==> src/rtl/uart_boot_loader_pkg.sv <==
// Shared types and protocol constants for the UART boot loader.
// Frame bytes, reply codes and FSM state encoding.
package uart_boot_loader_pkg;

   typedef enum logic [2:0] {
      S_IDLE,
      S_ADDR,
      S_DATA,
      S_WRITE,
      S_REPLY,
      S_RUN
   } state_t;

   localparam logic [7:0] CMD_WRITE = 8'h01;
   localparam logic [7:0] CMD_BOOT  = 8'h02;
   localparam logic [7:0] ACK       = 8'h06;
   localparam logic [7:0] NAK       = 8'h15;

endpackage

==> src/rtl/uart_boot_loader.sv <==
// Byte-stream loader: fills instruction memory from write frames,
// acknowledges each frame, and releases the core on a boot frame.
module uart_boot_loader
   import uart_boot_loader_pkg::*;
#(
   parameter int ADDR_WIDTH = 14,
   parameter int TIMEOUT    = 1048575
) (
   input  logic                  clock,
   input  logic                  reset,
   input  logic                  in_canGet,
   input  logic [7:0]            in_getData,
   output logic                  in_get,
   output logic                  out_canGet,
   output logic [7:0]            out_getData,
   input  logic                  out_get,
   output logic                  imem_write,
   output logic [ADDR_WIDTH-1:0] imem_addr,
   output logic [31:0]           imem_data,
   output logic                  cpu_run,
   output logic [7:0]            err_count
);

   localparam int TW = $clog2(TIMEOUT + 1);

   state_t        state_q;
   state_t        state_n;
   logic [1:0]    byte_cnt_q;
   logic [31:0]   addr_q;
   logic [31:0]   data_q;
   logic [TW-1:0] idle_q;
   logic          in_frame;
   logic          idle_hit;
   logic          addr_ok;
   logic          last_data;
   logic          err_inc;

   assign in_frame  = (state_q == S_ADDR) || (state_q == S_DATA);
   assign in_get    = in_canGet &&
                      ((state_q == S_IDLE) || in_frame);
   assign idle_hit  = in_frame && !in_get &&
                      (idle_q == TW'(TIMEOUT - 1));
   assign last_data = (state_q == S_DATA) && in_get &&
                      (byte_cnt_q == 2'd3);
   // Word aligned and inside the addressable memory window.
   assign addr_ok   = (addr_q[1:0] == 2'b00) &&
                      ((addr_q >> (ADDR_WIDTH + 2)) == 32'd0);

   always_comb begin
      state_n = state_q;
      err_inc = 1'b0;
      unique case (state_q)
         S_IDLE: begin
            if (in_canGet) begin
               if (in_getData == CMD_WRITE)
                  state_n = S_ADDR;
               else if (in_getData == CMD_BOOT)
                  state_n = S_RUN;
               else
                  err_inc = 1'b1;
            end
         end
         S_ADDR: begin
            if (in_canGet) begin
               if (byte_cnt_q == 2'd3)
                  state_n = S_DATA;
            end else if (idle_hit) begin
               state_n = S_IDLE;
               err_inc = 1'b1;
            end
         end
         S_DATA: begin
            if (in_canGet) begin
               if (byte_cnt_q == 2'd3)
                  state_n = S_WRITE;
            end else if (idle_hit) begin
               state_n = S_IDLE;
               err_inc = 1'b1;
            end
         end
         S_WRITE: begin
            state_n = S_REPLY;
            err_inc = !addr_ok;
         end
         S_REPLY: begin
            if (out_get)
               state_n = S_IDLE;
         end
         S_RUN: state_n = S_RUN;
         default: state_n = S_IDLE;
      endcase
   end

   always_ff @(posedge clock or negedge reset) begin
      if (!reset) begin
         state_q     <= S_IDLE;
         byte_cnt_q  <= 2'd0;
         addr_q      <= 32'd0;
         data_q      <= 32'd0;
         idle_q      <= '0;
         imem_write  <= 1'b0;
         imem_addr   <= '0;
         imem_data   <= 32'd0;
         out_canGet  <= 1'b0;
         out_getData <= 8'd0;
         cpu_run     <= 1'b0;
         err_count   <= 8'd0;
      end else begin
         state_q <= state_n;

         if (in_get || idle_hit || !in_frame)
            idle_q <= '0;
         else
            idle_q <= idle_q + TW'(1);

         if (!in_frame || idle_hit)
            byte_cnt_q <= 2'd0;
         else if (in_get)
            byte_cnt_q <= byte_cnt_q + 2'd1;

         // Little-endian: shift new bytes in from the top.
         if (in_get && state_q == S_ADDR)
            addr_q <= {in_getData, addr_q[31:8]};
         if (in_get && state_q == S_DATA)
            data_q <= {in_getData, data_q[31:8]};

         imem_write <= last_data && addr_ok;
         if (last_data && addr_ok) begin
            imem_addr <= addr_q[ADDR_WIDTH+1:2];
            imem_data <= {in_getData, data_q[31:8]};
         end

         out_canGet <= (state_n == S_REPLY);
         if (state_q == S_WRITE)
            out_getData <= addr_ok ? ACK : NAK;

         cpu_run <= cpu_run || (state_n == S_RUN);

         if (err_inc && err_count != 8'hFF)
            err_count <= err_count + 8'd1;
      end
   end

endmodule

==> config.mk <==
export PLATFORM = asap7
export DESIGN_NAME = uart_boot_loader
export DESIGN_NICKNAME = d
export VERILOG_FILES = /design/src/rtl/uart_boot_loader_pkg.sv /design/src/rtl/uart_boot_loader.sv
export SDC_FILE = /design/constraint.sdc
export NUM_CORES = 1
export LEC_CHECK = 0
export BUFFER_PORTS_ARGS = -buffer_cell BUFx4_ASAP7_75t_R
export CORE_ASPECT_RATIO = 1.2
export CORE_MARGIN = 1
export CORE_UTILIZATION = 50
export CORNER = BC
export DETAILED_ROUTE_END_ITERATION = 10
export GPL_ROUTABILITY_DRIVEN = 0
export GPL_TIMING_DRIVEN = 0
export PLACE_DENSITY = 0.71
export SLEW_MARGIN = 20
export SYNTH_ARGS = -nofsm -noshare
export SYNTH_HDL_FRONTEND = slang
export SYNTH_SLANG_ARGS = --single-unit
==> constraint.sdc <==
# times in ps, capacitances in fF
create_clock -name clock -period 320 [get_ports clock]
set_input_delay 64 -clock clock [delete_from_list [all_inputs] [get_ports clock]]
set_output_delay 64 -clock clock [all_outputs]
set_load 10 [all_outputs]
## Word-level counts from Yosys, hierarchy flattened

Index checks and enable logic that the tools add are counted.
Widths: inputs -> output; s select.

| word-level totals | value |
|---|---|
| input port bits | 12 |
| output and inout bits | 66 |
| register bits after elaboration | 154 |

| cells by class | value |
|---|---|
| equal/unequal tests | 12 |
| add/subtract/negate cells | 3 |
| mux-type cells | 20 |
| reduce and logical (&&, ||, !) cells | 23 |

Operators by type and width:

| cell | number |
|---|---|
| $logic_not 32->1 | 1 |
| $mux 3 | 9 |
| $add 20x1->20 const B | 1 |
| $eq 20x20->1 const B | 1 |
| $mux 20 | 1 |
| $pmux 3 s6 | 1 |
| $eq 3x3->1 const B | 4 |
| $logic_and 1x1->1 | 9 |
| $add 8x1->8 const B | 1 |
| $eq 8x1->1 const B | 1 |
| $eq 8x2->1 const B | 1 |
| $ne 8x8->1 const B | 1 |
| $eq 3x2->1 const B | 2 |
| $logic_or 1x1->1 | 6 |
| $mux 1 | 5 |
| $mux 5 | 1 |
| $mux 2 | 2 |
| $eq 3x1->1 const B | 1 |
| $logic_not 1->1 | 3 |
| $logic_not 3->1 | 1 |
| $pmux 1 s3 | 1 |
| $add 2x1->2 const B | 1 |
| $eq 2x2->1 const B | 1 |
| $logic_not 2->1 | 1 |
| other kinds (2) | 2 |

## Longest topological paths before layout

Gate-level depths: netlist (run 1).

| depth | value |
|---|---|
| depth after elaboration | 12 |
| gate-level depth with buffers | 8 |

## Worst setup path before layout (run 1)

Ideal clock, no wire load.

| timing | value |
|---|---|
| kind | register to register |
| from | register idle_q[0] |
| to | register idle_q[19] |
| arrival time | 236.8 ps |
| path slack | 68.6 ps |
| path buffers | 0 |
| setup time | 14.6 ps |
| clock period less this slack | 251.4 ps |
| cell stages (with the launch flop) | 7 |
| path through | DFFASRHQNx1 > OR5x1 > OR4x1 > OR4x1 > OR3x1 > XOR2x2 > AND2x4 |

| between the ends | value |
|---|---|
| longest elaborated chain between the ends | 5 |
| elaborated cells on any way between the ends | 6 |
| those cells by class | add/sub (1); eq/ne (1); mux (1); reduce/logical (3) |

Ends and longest elaborated chain:

| what | RTL line | text |
|---|---|---|
| from (decl) | uart_boot_loader.sv:31 | `logic [TW-1:0] idle_q;` |
| from (signal assigned) | uart_boot_loader.sv:114 | `idle_q <= idle_q + TW'(1);` |
| branches (longest 4 deep; another with $add 20x1->20) | - |  |
| $mux 20 (*) | uart_boot_loader.sv:111 | `if (in_get \|\| idle_hit \|\| !in_frame)` |

Mark *: on every way between the ends.
A chain may end at the register's enable or synchronous reset.

## Worst setup path after layout (run 1)

Same ends and word-level chain as after synthesis.

==> qor.csv, run 1 <==
stage;metric;value;unit
cells_and_area;Fillers;964;
cells_and_area;share of cells above drive strength 1;28.6;%
routing;DRT M2 WL;641;µm
logic_synthesis;Synth Warn #;1;
grt;first-pass GRT wire length;2780;µm
sta;Final WS setup;53.2;ps
routing;wire per inst;1.78;µm
sta;Layout Skew;4.27;ps
power_and_ir_drop;sw power;0.000537;W
logic_synthesis;Netlist cell types;29;
grt;vias in the first global route;5579;
floorplanning;Die Height;16.9;µm
routing;antenna-violating nets left;0;
power_and_ir_drop;clock share of power;41.2;%
power_and_ir_drop;Max rail drop VDD;5340;µV
logic_synthesis;Synth Instances;583;
floorplanning;die width;14.4;µm
sta;RSZ-0062 raised after global routing;no;
routing;DR iter-0 viols;105;
cts;CTS tree;built;
cells_and_area;Inserted Diodes;0;
worst_setup_path;Startpoint Class;flop;
cts;Num CTS Buffers;17;
floorplanning;io pins;78;
worst_setup_path;cell at the slowest stage of the critical path;DFFASRHQNx1;
routing;M4 wire length;146;µm
logic_synthesis;FF+latch count, synth;141;
logic_synthesis;synthesized area;92.3;µm²
sta;Rel. slew slack;67.8;%
routing;post-detailed-routing wire length;1680;µm
worst_setup_path;cell mode on critical path;OR4x1;
floorplanning;die area;243;µm²
cts;Clk Latency, worst-skew pair;62;ps
worst_setup_path;R2R setup slack;53;ps
placement;IO Port Bufs;73;
min_path;Hold Path Class;in2async;
cts;H-tree levels;4;
sta;final slew viol count;0;
sta;final period utilization;83.4;%
logic_synthesis;sequential share of the synthesized area;57.9;%
cts;clock-pin slew on the worst setup and hold paths;12;ps
routing;Vias/cell;6.25;
power_and_ir_drop;Cell Int Power;0.00122;W
cts;# resized after CTS;0;
logic_synthesis;synth top area cells;DFFASRHQNx1 (58%), AOI21x1 (5.6%), NAND2x1 (5.2%);
sta;Worst Max-Slew Pin Slew;103;ps
placement;DPL Wire Length;1220;µm
grt;overall global routing resource usage;8.80;%
logic_synthesis;Synth top area share;57.9;%
power_and_ir_drop;pwr dens;15200;nW/µm²
worst_setup_path;Setup crit end kind;flop;
routing;WL M3;847;µm
sta;min Tclk post-route;267;ps
cells_and_area;FF+latch area;53.5;µm²
grt;largest net degree at the start of global routing;142;
worst_setup_path;CP cell instances;OR5x1 > OR4x1 > OR4x1 > OR3x1 > XOR2x2 > AND2x4;
worst_setup_path;CP max stage delay;57;ps
sta;final hold viol count;0;
routing;vias;5878;
floorplanning;site row count;54;
power_and_ir_drop;Switching Fraction;30.6;%
sta;Setup TNS;0;ps
worst_setup_path;crit-path max FO;6;
routing;DRC errors left;0;
cts;setup bufs post-CTS;0;
cells_and_area;Final Core Density;64.0;%
cts;CTS Sinks;141;
floorplanning;Initial Util;51.2;%
cts;CTS Buffer Depth;2;
power_and_ir_drop;Comb pwr share;18.6;%
cells_and_area;Area Growth Syn to Fin;25.1;%
sta;Final Setup Violations;0;
routing;DRT Pass-1 Iters;4;
power_and_ir_drop;overall power;0.00176;W
sta;maximum clock frequency;3750;MHz
worst_setup_path;critical setup path kind;reg2reg;
placement;Place WS;43.3;ps
floorplanning;Core Region;180;µm²
cells_and_area;Nets;832;
cts;Hold Buf Count CTS;0;
cts;clk root buf;BUFx4;
logic_synthesis;largest area contributor in the netlist;DFFASRHQNx1;
power_and_ir_drop;Pleak;61.4;nW
worst_setup_path;Critical Path RT;370;ps
logic_synthesis;Avg Cell Area, Syn;0.158;µm²
power_and_ir_drop;sequential share of power;40.1;%
cells_and_area;Multi-input gate area;33.2;µm²
worst_setup_path;Critical Path AT;317;ps
grt;grt ovf;0;
run_status;status;completed;
job;Max Cap Viol;0;
-- worst max-delay path: cells and delay by family, from the launching register on --
kind,cells,cell delay (ps)
simple gates,5,169
flops,1,57
xor+xnor,1,27
-- cell usage after synthesis (all sizes together) --
library cell and n:
AND2 38, AND3 47, AND4 6, AND5 1, AO21 31, AO221 1, AO31 1, AO32 1
AOI21 44, BUF 34, DFFASRHQN 141, INV 70, NAND2 55, NAND3 2, NOR2 22, NOR3 1
OA21 39, OA211 2, OAI21 4, OR2 5, OR3 10, OR4 12, OR5 2, TIEHI 1
TIELO 1, XNOR2 7, XOR2 5
-- power groups by stage --
stage	Combinational [W]	Sequential (W)	Clock (W)
after floorplan	0.000254	0.000700	0
after detailed placement	0.000323	0.000716	0
after global routing	0.000341	0.000709	0.000749
final	0.000327	0.000705	0.000724
after global placement	0.000320	0.000714	0
after CTS	0.000324	0.000705	0.000729
-- metal layers --
metal	global-route usage, %	part of all wire (%)	vias to the layer above
M1	-	-	2218
M2	20.6	38	3325
M3	17.2	51	290
M4	3.28	8.7	45
M5	2.32	2.4	0
M6	0	0	0
M7	0	0	-
-- registers in the layout (all words and copies together), names as in the netlist --
signal,count
addr_q,32
byte_cnt_q,2
cpu_run,1
data_q,24
err_count,8
idle_q,20
imem_addr,14
imem_data,32
imem_write,1
out_canGet,1
out_getData,3
state_q,3
-- final timing paths --
check	startpoint	end	cells past startpoint
worst max register to register	idle_q[0]	idle_q[19]	6
min in group clock	in_getData[7]	data_q[31]	2
worst max-delay path	idle_q[0]	idle_q[19]	6
worst min-delay path	reset	err_count[7]	1
max in group asynchronous	reset	idle_q[18]	3
worst min register to register	out_getData[2]	out_getData[2]	1
-- through the flow --
stage,instance area [µm²],std cells,hold slack (ps)
2_1_floorplan,98.5,726,36.0
4_1_cts,115,939,21.8
3_5_place_dp,109,907,37.6
5_1_grt,115,941,10.4
6_report,115,941,11.1
3_3_place_gp,109,907,37.2
-- area by class of cell --
| cell class | count | share of cell area (%) |
|---|---|---|
| flip-flops and latches | 141 | 46.3 |
| clock buffers | 30 | 4.79 |
| well taps | 108 | 2.73 |
| tie cells | 145 | 5.49 |
| multi-input cells | 336 | 28.7 |
| repair buffers | 75 | 7.01 |
| plain buffers | 34 | 2.18 |
| clock inverters | 2 | 0.126 |
| inverters | 70 | 2.65 |
-- cells by family after synthesis --
kind of cell | after synthesis | synth area share, %
and+or+nand+nor | 201 | 19.7
DFF | 141 | 57.9
AOI/OAI and AO/OA | 123 | 14.1
buffers and inverters | 104 | 6.05
xor gates and xnor gates | 12 | 2.09
other | 2 | 0.0948
-- cell usage in the layout (no fill, tap or decap), types with 35 or more instances in the layout --
master / synthesis / routed
AND2x2: 37 / 37
AND3x1: 47 / 47
AOI21x1: 44 / 44
BUFx2: 31 / 35
BUFx4: 0 / 74
DFFASRHQNx1: 141 / 141
INVx1: 70 / 70
NAND2x1: 55 / 55
OA21x2: 39 / 39
TIEHIx1: 1 / 141
Power figures use the tool's default switching activity.
==> run 2, diff against run 1 <==
Settings changed: PLACE_DENSITY 0.71 to 0.74.
Clock period 320 ps to 230 ps, I/O delays scaled along.
==> qor.csv, run 2 (synthesis results as in run 1) <==
stage;metric;value;unit
power_and_ir_drop;clock share of power;40.9;%
run_status;status;finished with violations;
cts;H-tree levels;4;
cells_and_area;Inserted Diodes;0;
worst_setup_path;Setup crit end kind;flop;
worst_setup_path;crit-path max FO;5;
floorplanning;Initial Util;51.2;%
worst_setup_path;Critical Path RT;278;ps
power_and_ir_drop;sw power;0.000742;W
cts;CTS Buffer Depth;2;
cts;clock-pin slew on the worst setup and hold paths;12;ps
worst_setup_path;Critical Path AT;281;ps
grt;first-pass GRT wire length;2780;µm
cells_and_area;Fillers;910;
sta;final slew viol count;0;
power_and_ir_drop;Max rail drop VDD;6150;µV
cells_and_area;Area Growth Syn to Fin;29.1;%
sta;RSZ-0062 raised after global routing;yes;
routing;DRT Pass-1 Iters;3;
routing;vias;6096;
routing;DR iter-0 viols;146;
worst_setup_path;cell mode on critical path;OR4x1;
placement;DPL Wire Length;1230;µm
floorplanning;site row count;54;
power_and_ir_drop;pwr dens;20500;nW/µm²
worst_setup_path;critical setup path kind;reg2reg;
routing;DRC errors left;0;
sta;Worst Max-Slew Pin Slew;106;ps
cells_and_area;Final Core Density;66.1;%
sta;final hold viol count;0;
floorplanning;Die Height;16.9;µm
sta;Rel. slew slack;67.0;%
cells_and_area;Layout Cells excl Fill;971;
sta;maximum clock frequency;4290;MHz
routing;antenna-violating nets left;0;
floorplanning;Core Region;180;µm²
power_and_ir_drop;sequential share of power;39.9;%
power_and_ir_drop;Pleak;67.3;nW
floorplanning;die width;14.4;µm
routing;wire per inst;1.77;µm
cells_and_area;most frequent cells in the layout;DFFASRHQNx1 (141), TIEHIx1 (141), BUFx4 (73);
worst_setup_path;CP cell instances;OR5x1 > OR4x1 > OR4x1 > OR3x1 > XOR2x2 > AND2x4;
routing;post-detailed-routing wire length;1720;µm
power_and_ir_drop;Cell Int Power;0.00170;W
worst_setup_path;CP max stage delay;47;ps
min_path;Hold Path Class;in2reg;
power_and_ir_drop;Comb pwr share;19.2;%
grt;vias in the first global route;5808;
run_status;failing checks;setup timing;
worst_setup_path;Startpoint Class;flop;
sta;min Tclk post-route;233;ps
worst_setup_path;cell at the slowest stage of the critical path;DFFASRHQNx1;
cts;CTS Sinks;141;
cts;Num CTS Buffers;17;
cells_and_area;Nets;863;
sta;Final Setup Violations;2;
sta;Layout Skew;4.78;ps
cells_and_area;biggest regs;addr_q x32, imem_data x32, data_q x24;
grt;overall global routing resource usage;8.78;%
cts;Clk Latency, worst-skew pair;63;ps
placement;post-placement cell count;907;
sta;Final WS setup;-3.23;ps
floorplanning;die area;243;µm²
floorplanning;io pins;78;
placement;IO Port Bufs;73;
power_and_ir_drop;Switching Fraction;30.4;%
cts;clk root buf;BUFx4;
grt;grt ovf;0;
sta;final period utilization;101;%
cells_and_area;share of cells above drive strength 1;31.6;%
job;Max Cap Viol;0;
grt;largest net degree at the start of global routing;142;
cts;CTS tree;built;
routing;Vias/cell;6.28;
==> run 2: cell types whose count changed in the layout (fill, tap and decap cells not counted), moves of 2 or more <==
cell	delta
BUFx4f	+2
BUFx3	+31
AND3x1	-2
BUFx2	-8
BUFx8	-2
BUFx6f	+7
==> run 2: layout make-up <==
cell class / instances / area (µm²) / area share (%)
Tie cell: 145 / 6.34 / 5.32
Inverter: 70 / 3.06 / 2.57
Sequential cell: 141 / 53.5 / 44.9
Multi-Input combinational cell: 336 / 33.7 / 28.3
Clock inverter: 2 / 0.160 / 0.135
Buffer: 33 / 2.95 / 2.47
Tap cell: 108 / 3.15 / 2.64
Timing Repair Buffer: 107 / 10.9 / 9.19
Clock buffer: 29 / 5.41 / 4.54
==> run 2: routing by layer <==
layer / part of all wire (%) / routed length (µm) / track usage, % / up-vias
M1: - / - / - / 2278
M6: 0 / 0 / 0 / 0
M2: 34 / 592 / 19.0 / 3414
M5: 2.4 / 41 / 2.22 / 0
M3: 53 / 905 / 18.6 / 347
M4: 10 / 179 / 3.20 / 57
M7: 0 / 0 / 0 / -
==> run 2: power groups by stage <==
stage / combinational, W / sequential [W] / clock, W
after floorplan: 0.000353 / 0.000973 / 0
after global placement: 0.000443 / 0.000988 / 0
after detailed placement: 0.000449 / 0.000991 / 0
after CTS: 0.000458 / 0.000976 / 0.00100
after global routing: 0.000488 / 0.000982 / 0.00103
final: 0.000469 / 0.000973 / 0.000996
==> run 2: repair_timing <==
item,CTS,global route
resized for setup,25,6
cloned,0,1
endpoints found under the setup margin,58,50
pin swaps,7,10
setup buffers,20,10
hold endpoints to repair,0,31
hold buffers,0,1
==> run 2: worst max-delay path: cells and delay by family, from the launching register on <==
kind                      cells  cell delay, ps
xor gates and xnor gates      1              26
DFF                           1              47
and+or+nand+nor               5             145
==> run 2: path summary, 6_finish.rpt <==
kind | start | endpoint | slack [ps] | depth (start not counted)
max reg2reg | idle_q[4] | idle_q[19] | -3 | 6
min reg2reg | out_getData[2] | out_getData[2] | 38 | 1
max in group asynchronous | reset | err_count[0] | 142 | 3
max | idle_q[4] | idle_q[19] | -3 | 6
min in group asynchronous | reset | imem_addr[3] | 8 | 2
min | in_getData[3] | addr_q[27] | 4 | 2
==> run 2: through the flow <==
step / instance area (µm²) / TNS (ps) / hold WS [ps] / setup slack, ps / power [W]
after detailed placement: 109 / -902 / 37.1 / -30.3 / 0.00144
after CTS: 117 / -5.76 / 3.93 / -4.53 / 0.00244
after global routing: 119 / -13.9 / 1.50 / -8.57 / 0.00250
after global placement: 109 / -738 / 37.5 / -26.5 / 0.00143
final: 119 / -4.15 / 4.40 / -3.23 / 0.00244
after floorplan: 98.5 / -19.8 / 29.1 / -16.1 / 0.00133
==> run 3, diff against run 2 <==
Settings changed: PLACE_DENSITY 0.74 to 0.8.
==> qor.csv, run 3 (synthesis results as in run 1) <==
stage;metric;value;unit
floorplanning;Core Region;180;µm²
power_and_ir_drop;pwr dens;20500;nW/µm²
power_and_ir_drop;Pleak;67.2;nW
cts;Clk Latency, worst-skew pair;62;ps
cts;H-tree levels;4;
run_status;status;finished with violations;
sta;maximum clock frequency;4240;MHz
grt;global-route track usage on M2;19.3;%
routing;DRT Pass-1 Iters;4;
routing;wire per inst;1.79;µm
cells_and_area;final instance area;119;µm²
cells_and_area;Multi-input gate area;33.5;µm²
sta;final hold viol count;0;
sta;Worst Max-Slew Pin Slew;75.5;ps
floorplanning;site row count;54;
min_path;Hold Path Class;in2async;
sta;Final WS setup;-5.78;ps
worst_setup_path;crit-path max FO;4;
worst_setup_path;cell mode on critical path;OR4x1;
cells_and_area;Nets;861;
cells_and_area;Area Growth Syn to Fin;28.9;%
grt;first-pass GRT wire length;2840;µm
routing;Vias/cell;6.25;
grt;grt ovf;0;
power_and_ir_drop;Max rail drop VDD;6090;µV
worst_setup_path;cell at the slowest stage of the critical path;DFFASRHQNx1;
grt;largest net degree at the start of global routing;142;
worst_setup_path;CP max stage delay;49;ps
worst_setup_path;Critical Path RT;277;ps
worst_setup_path;Critical Path AT;282;ps
placement;dpl cell area;109;µm²
cts;CTS Sinks;141;
routing;post-detailed-routing wire length;1730;µm
routing;vias;6066;
cells_and_area;Fillers;807;
cells_and_area;FF+latch area;53.5;µm²
routing;DRC errors left;0;
sta;Layout Skew;3.87;ps
grt;overall global routing resource usage;8.98;%
floorplanning;Die Height;16.9;µm
placement;Place WS;-31.1;ps
sta;RSZ-0062 raised after global routing;yes;
grt;busiest layer in global routing;M3;
grt;GR Layer Usage M3;19.3;%
floorplanning;Initial Util;51.2;%
worst_setup_path;Setup crit end kind;flop;
cells_and_area;biggest regs;addr_q x32, imem_data x32, data_q x24;
worst_setup_path;critical setup path kind;reg2reg;
power_and_ir_drop;overall power;0.00244;W
grt;M4 GRT Util;2.65;%
sta;min Tclk post-route;236;ps
placement;IO Port Bufs;73;
routing;DR iter-0 viols;134;
cells_and_area;most frequent cells in the layout;DFFASRHQNx1 (141), TIEHIx1 (141), BUFx4 (73);
placement;DPL Wire Length;1240;µm
cells_and_area;Final Core Density;66.0;%
cts;Num CTS Buffers;17;
floorplanning;die area;243;µm²
cells_and_area;share of cells above drive strength 1;31.3;%
cts;CTS Buffer Depth;2;
floorplanning;io pins;78;
sta;final period utilization;103;%
floorplanning;die width;14.4;µm
job;Max Cap Viol;0;
worst_setup_path;Startpoint Class;flop;
grt;vias in the first global route;5888;
sta;Setup TNS;-11.5;ps
cts;CTS tree;built;
routing;antenna-violating nets left;0;
sta;Final Setup Violations;3;
cts;clk root buf;BUFx4;
sta;final slew viol count;0;
cells_and_area;Inserted Diodes;0;
worst_setup_path;CP cell instances;OR5x1 > BUFx3 > OR4x1 > OR4x1 > OR3x1 > NAND2x1 > AND3x1;
run_status;failing checks;setup timing;
sta;Rel. slew slack;76.4;%
cts;clock-pin slew on the worst setup and hold paths;11;ps
-- run 3: worst paths after layout --
check,from,end,slack [ps],cells past startpoint
setup / recovery,idle_q[1],idle_q[13],-6,7
hold / removal,reset,imem_addr[2],3,2
setup reg to reg,idle_q[1],idle_q[13],-6,7
hold reg to reg,out_getData[2],out_getData[2],39,1
max in group asynchronous,reset,idle_q[0],123,4
min in group clock,in_getData[6],data_q[30],6,2
-- run 3: final cells by class --
| class | instances | share of cell area (%) |
|---|---|---|
| clock inverter | 7 | 0.453 |
| sequential | 141 | 44.9 |
| buffer | 32 | 2.56 |
| tap | 108 | 2.65 |
| timing repair buffer | 106 | 9.11 |
| tie | 145 | 5.33 |
| clock buffer | 25 | 4.25 |
| multi-input combinational | 336 | 28.1 |
| inverter | 70 | 2.57 |
-- run 3: routing by layer --
metal  vias up  routed length (µm)
M7           -                   0
M6           0                   0
M5           0                  42
M4          55                 164
M3         351                 929
M2        3385                 597
M1        2275                   -
-- run 3: critical path, delay by kind of cell, from the launching register on --
| kind | cells | cell delay (ps) |
|---|---|---|
| AND/OR/NAND/NOR | 6 | 154 |
| flip-flops | 1 | 49 |
| buffers and inverters | 1 | 16 |
-- run 3: power by group --
| part | switching [W] | leakage [nW] | internal, W | total [W] |
|---|---|---|---|---|
| logic | 0.000271 | 46.3 | 0.000201 | 0.000471 |
| clock network | 0.000367 | 5.18 | 0.000628 | 0.000995 |
| registers | 0.000129 | 15.7 | 0.000845 | 0.000974 |
-- run 3: timing repair --
action / CTS / global route
endpoints found under the setup margin: 59 / 53
cloned: 0 / 1
hold buffers: 0 / 1
setup buffers: 19 / 10
pin swaps: 13 / 4
resized for setup: 26 / 6
endpoints found under the hold margin: 0 / 19
-- run 3: metrics by stage --
step,std cells,hold slack (ps)
3_5_place_dp,907,38.6
4_1_cts,958,5.21
6_report,970,2.78
3_3_place_gp,907,37.6
5_1_grt,970,1.72
2_1_floorplan,726,29.1
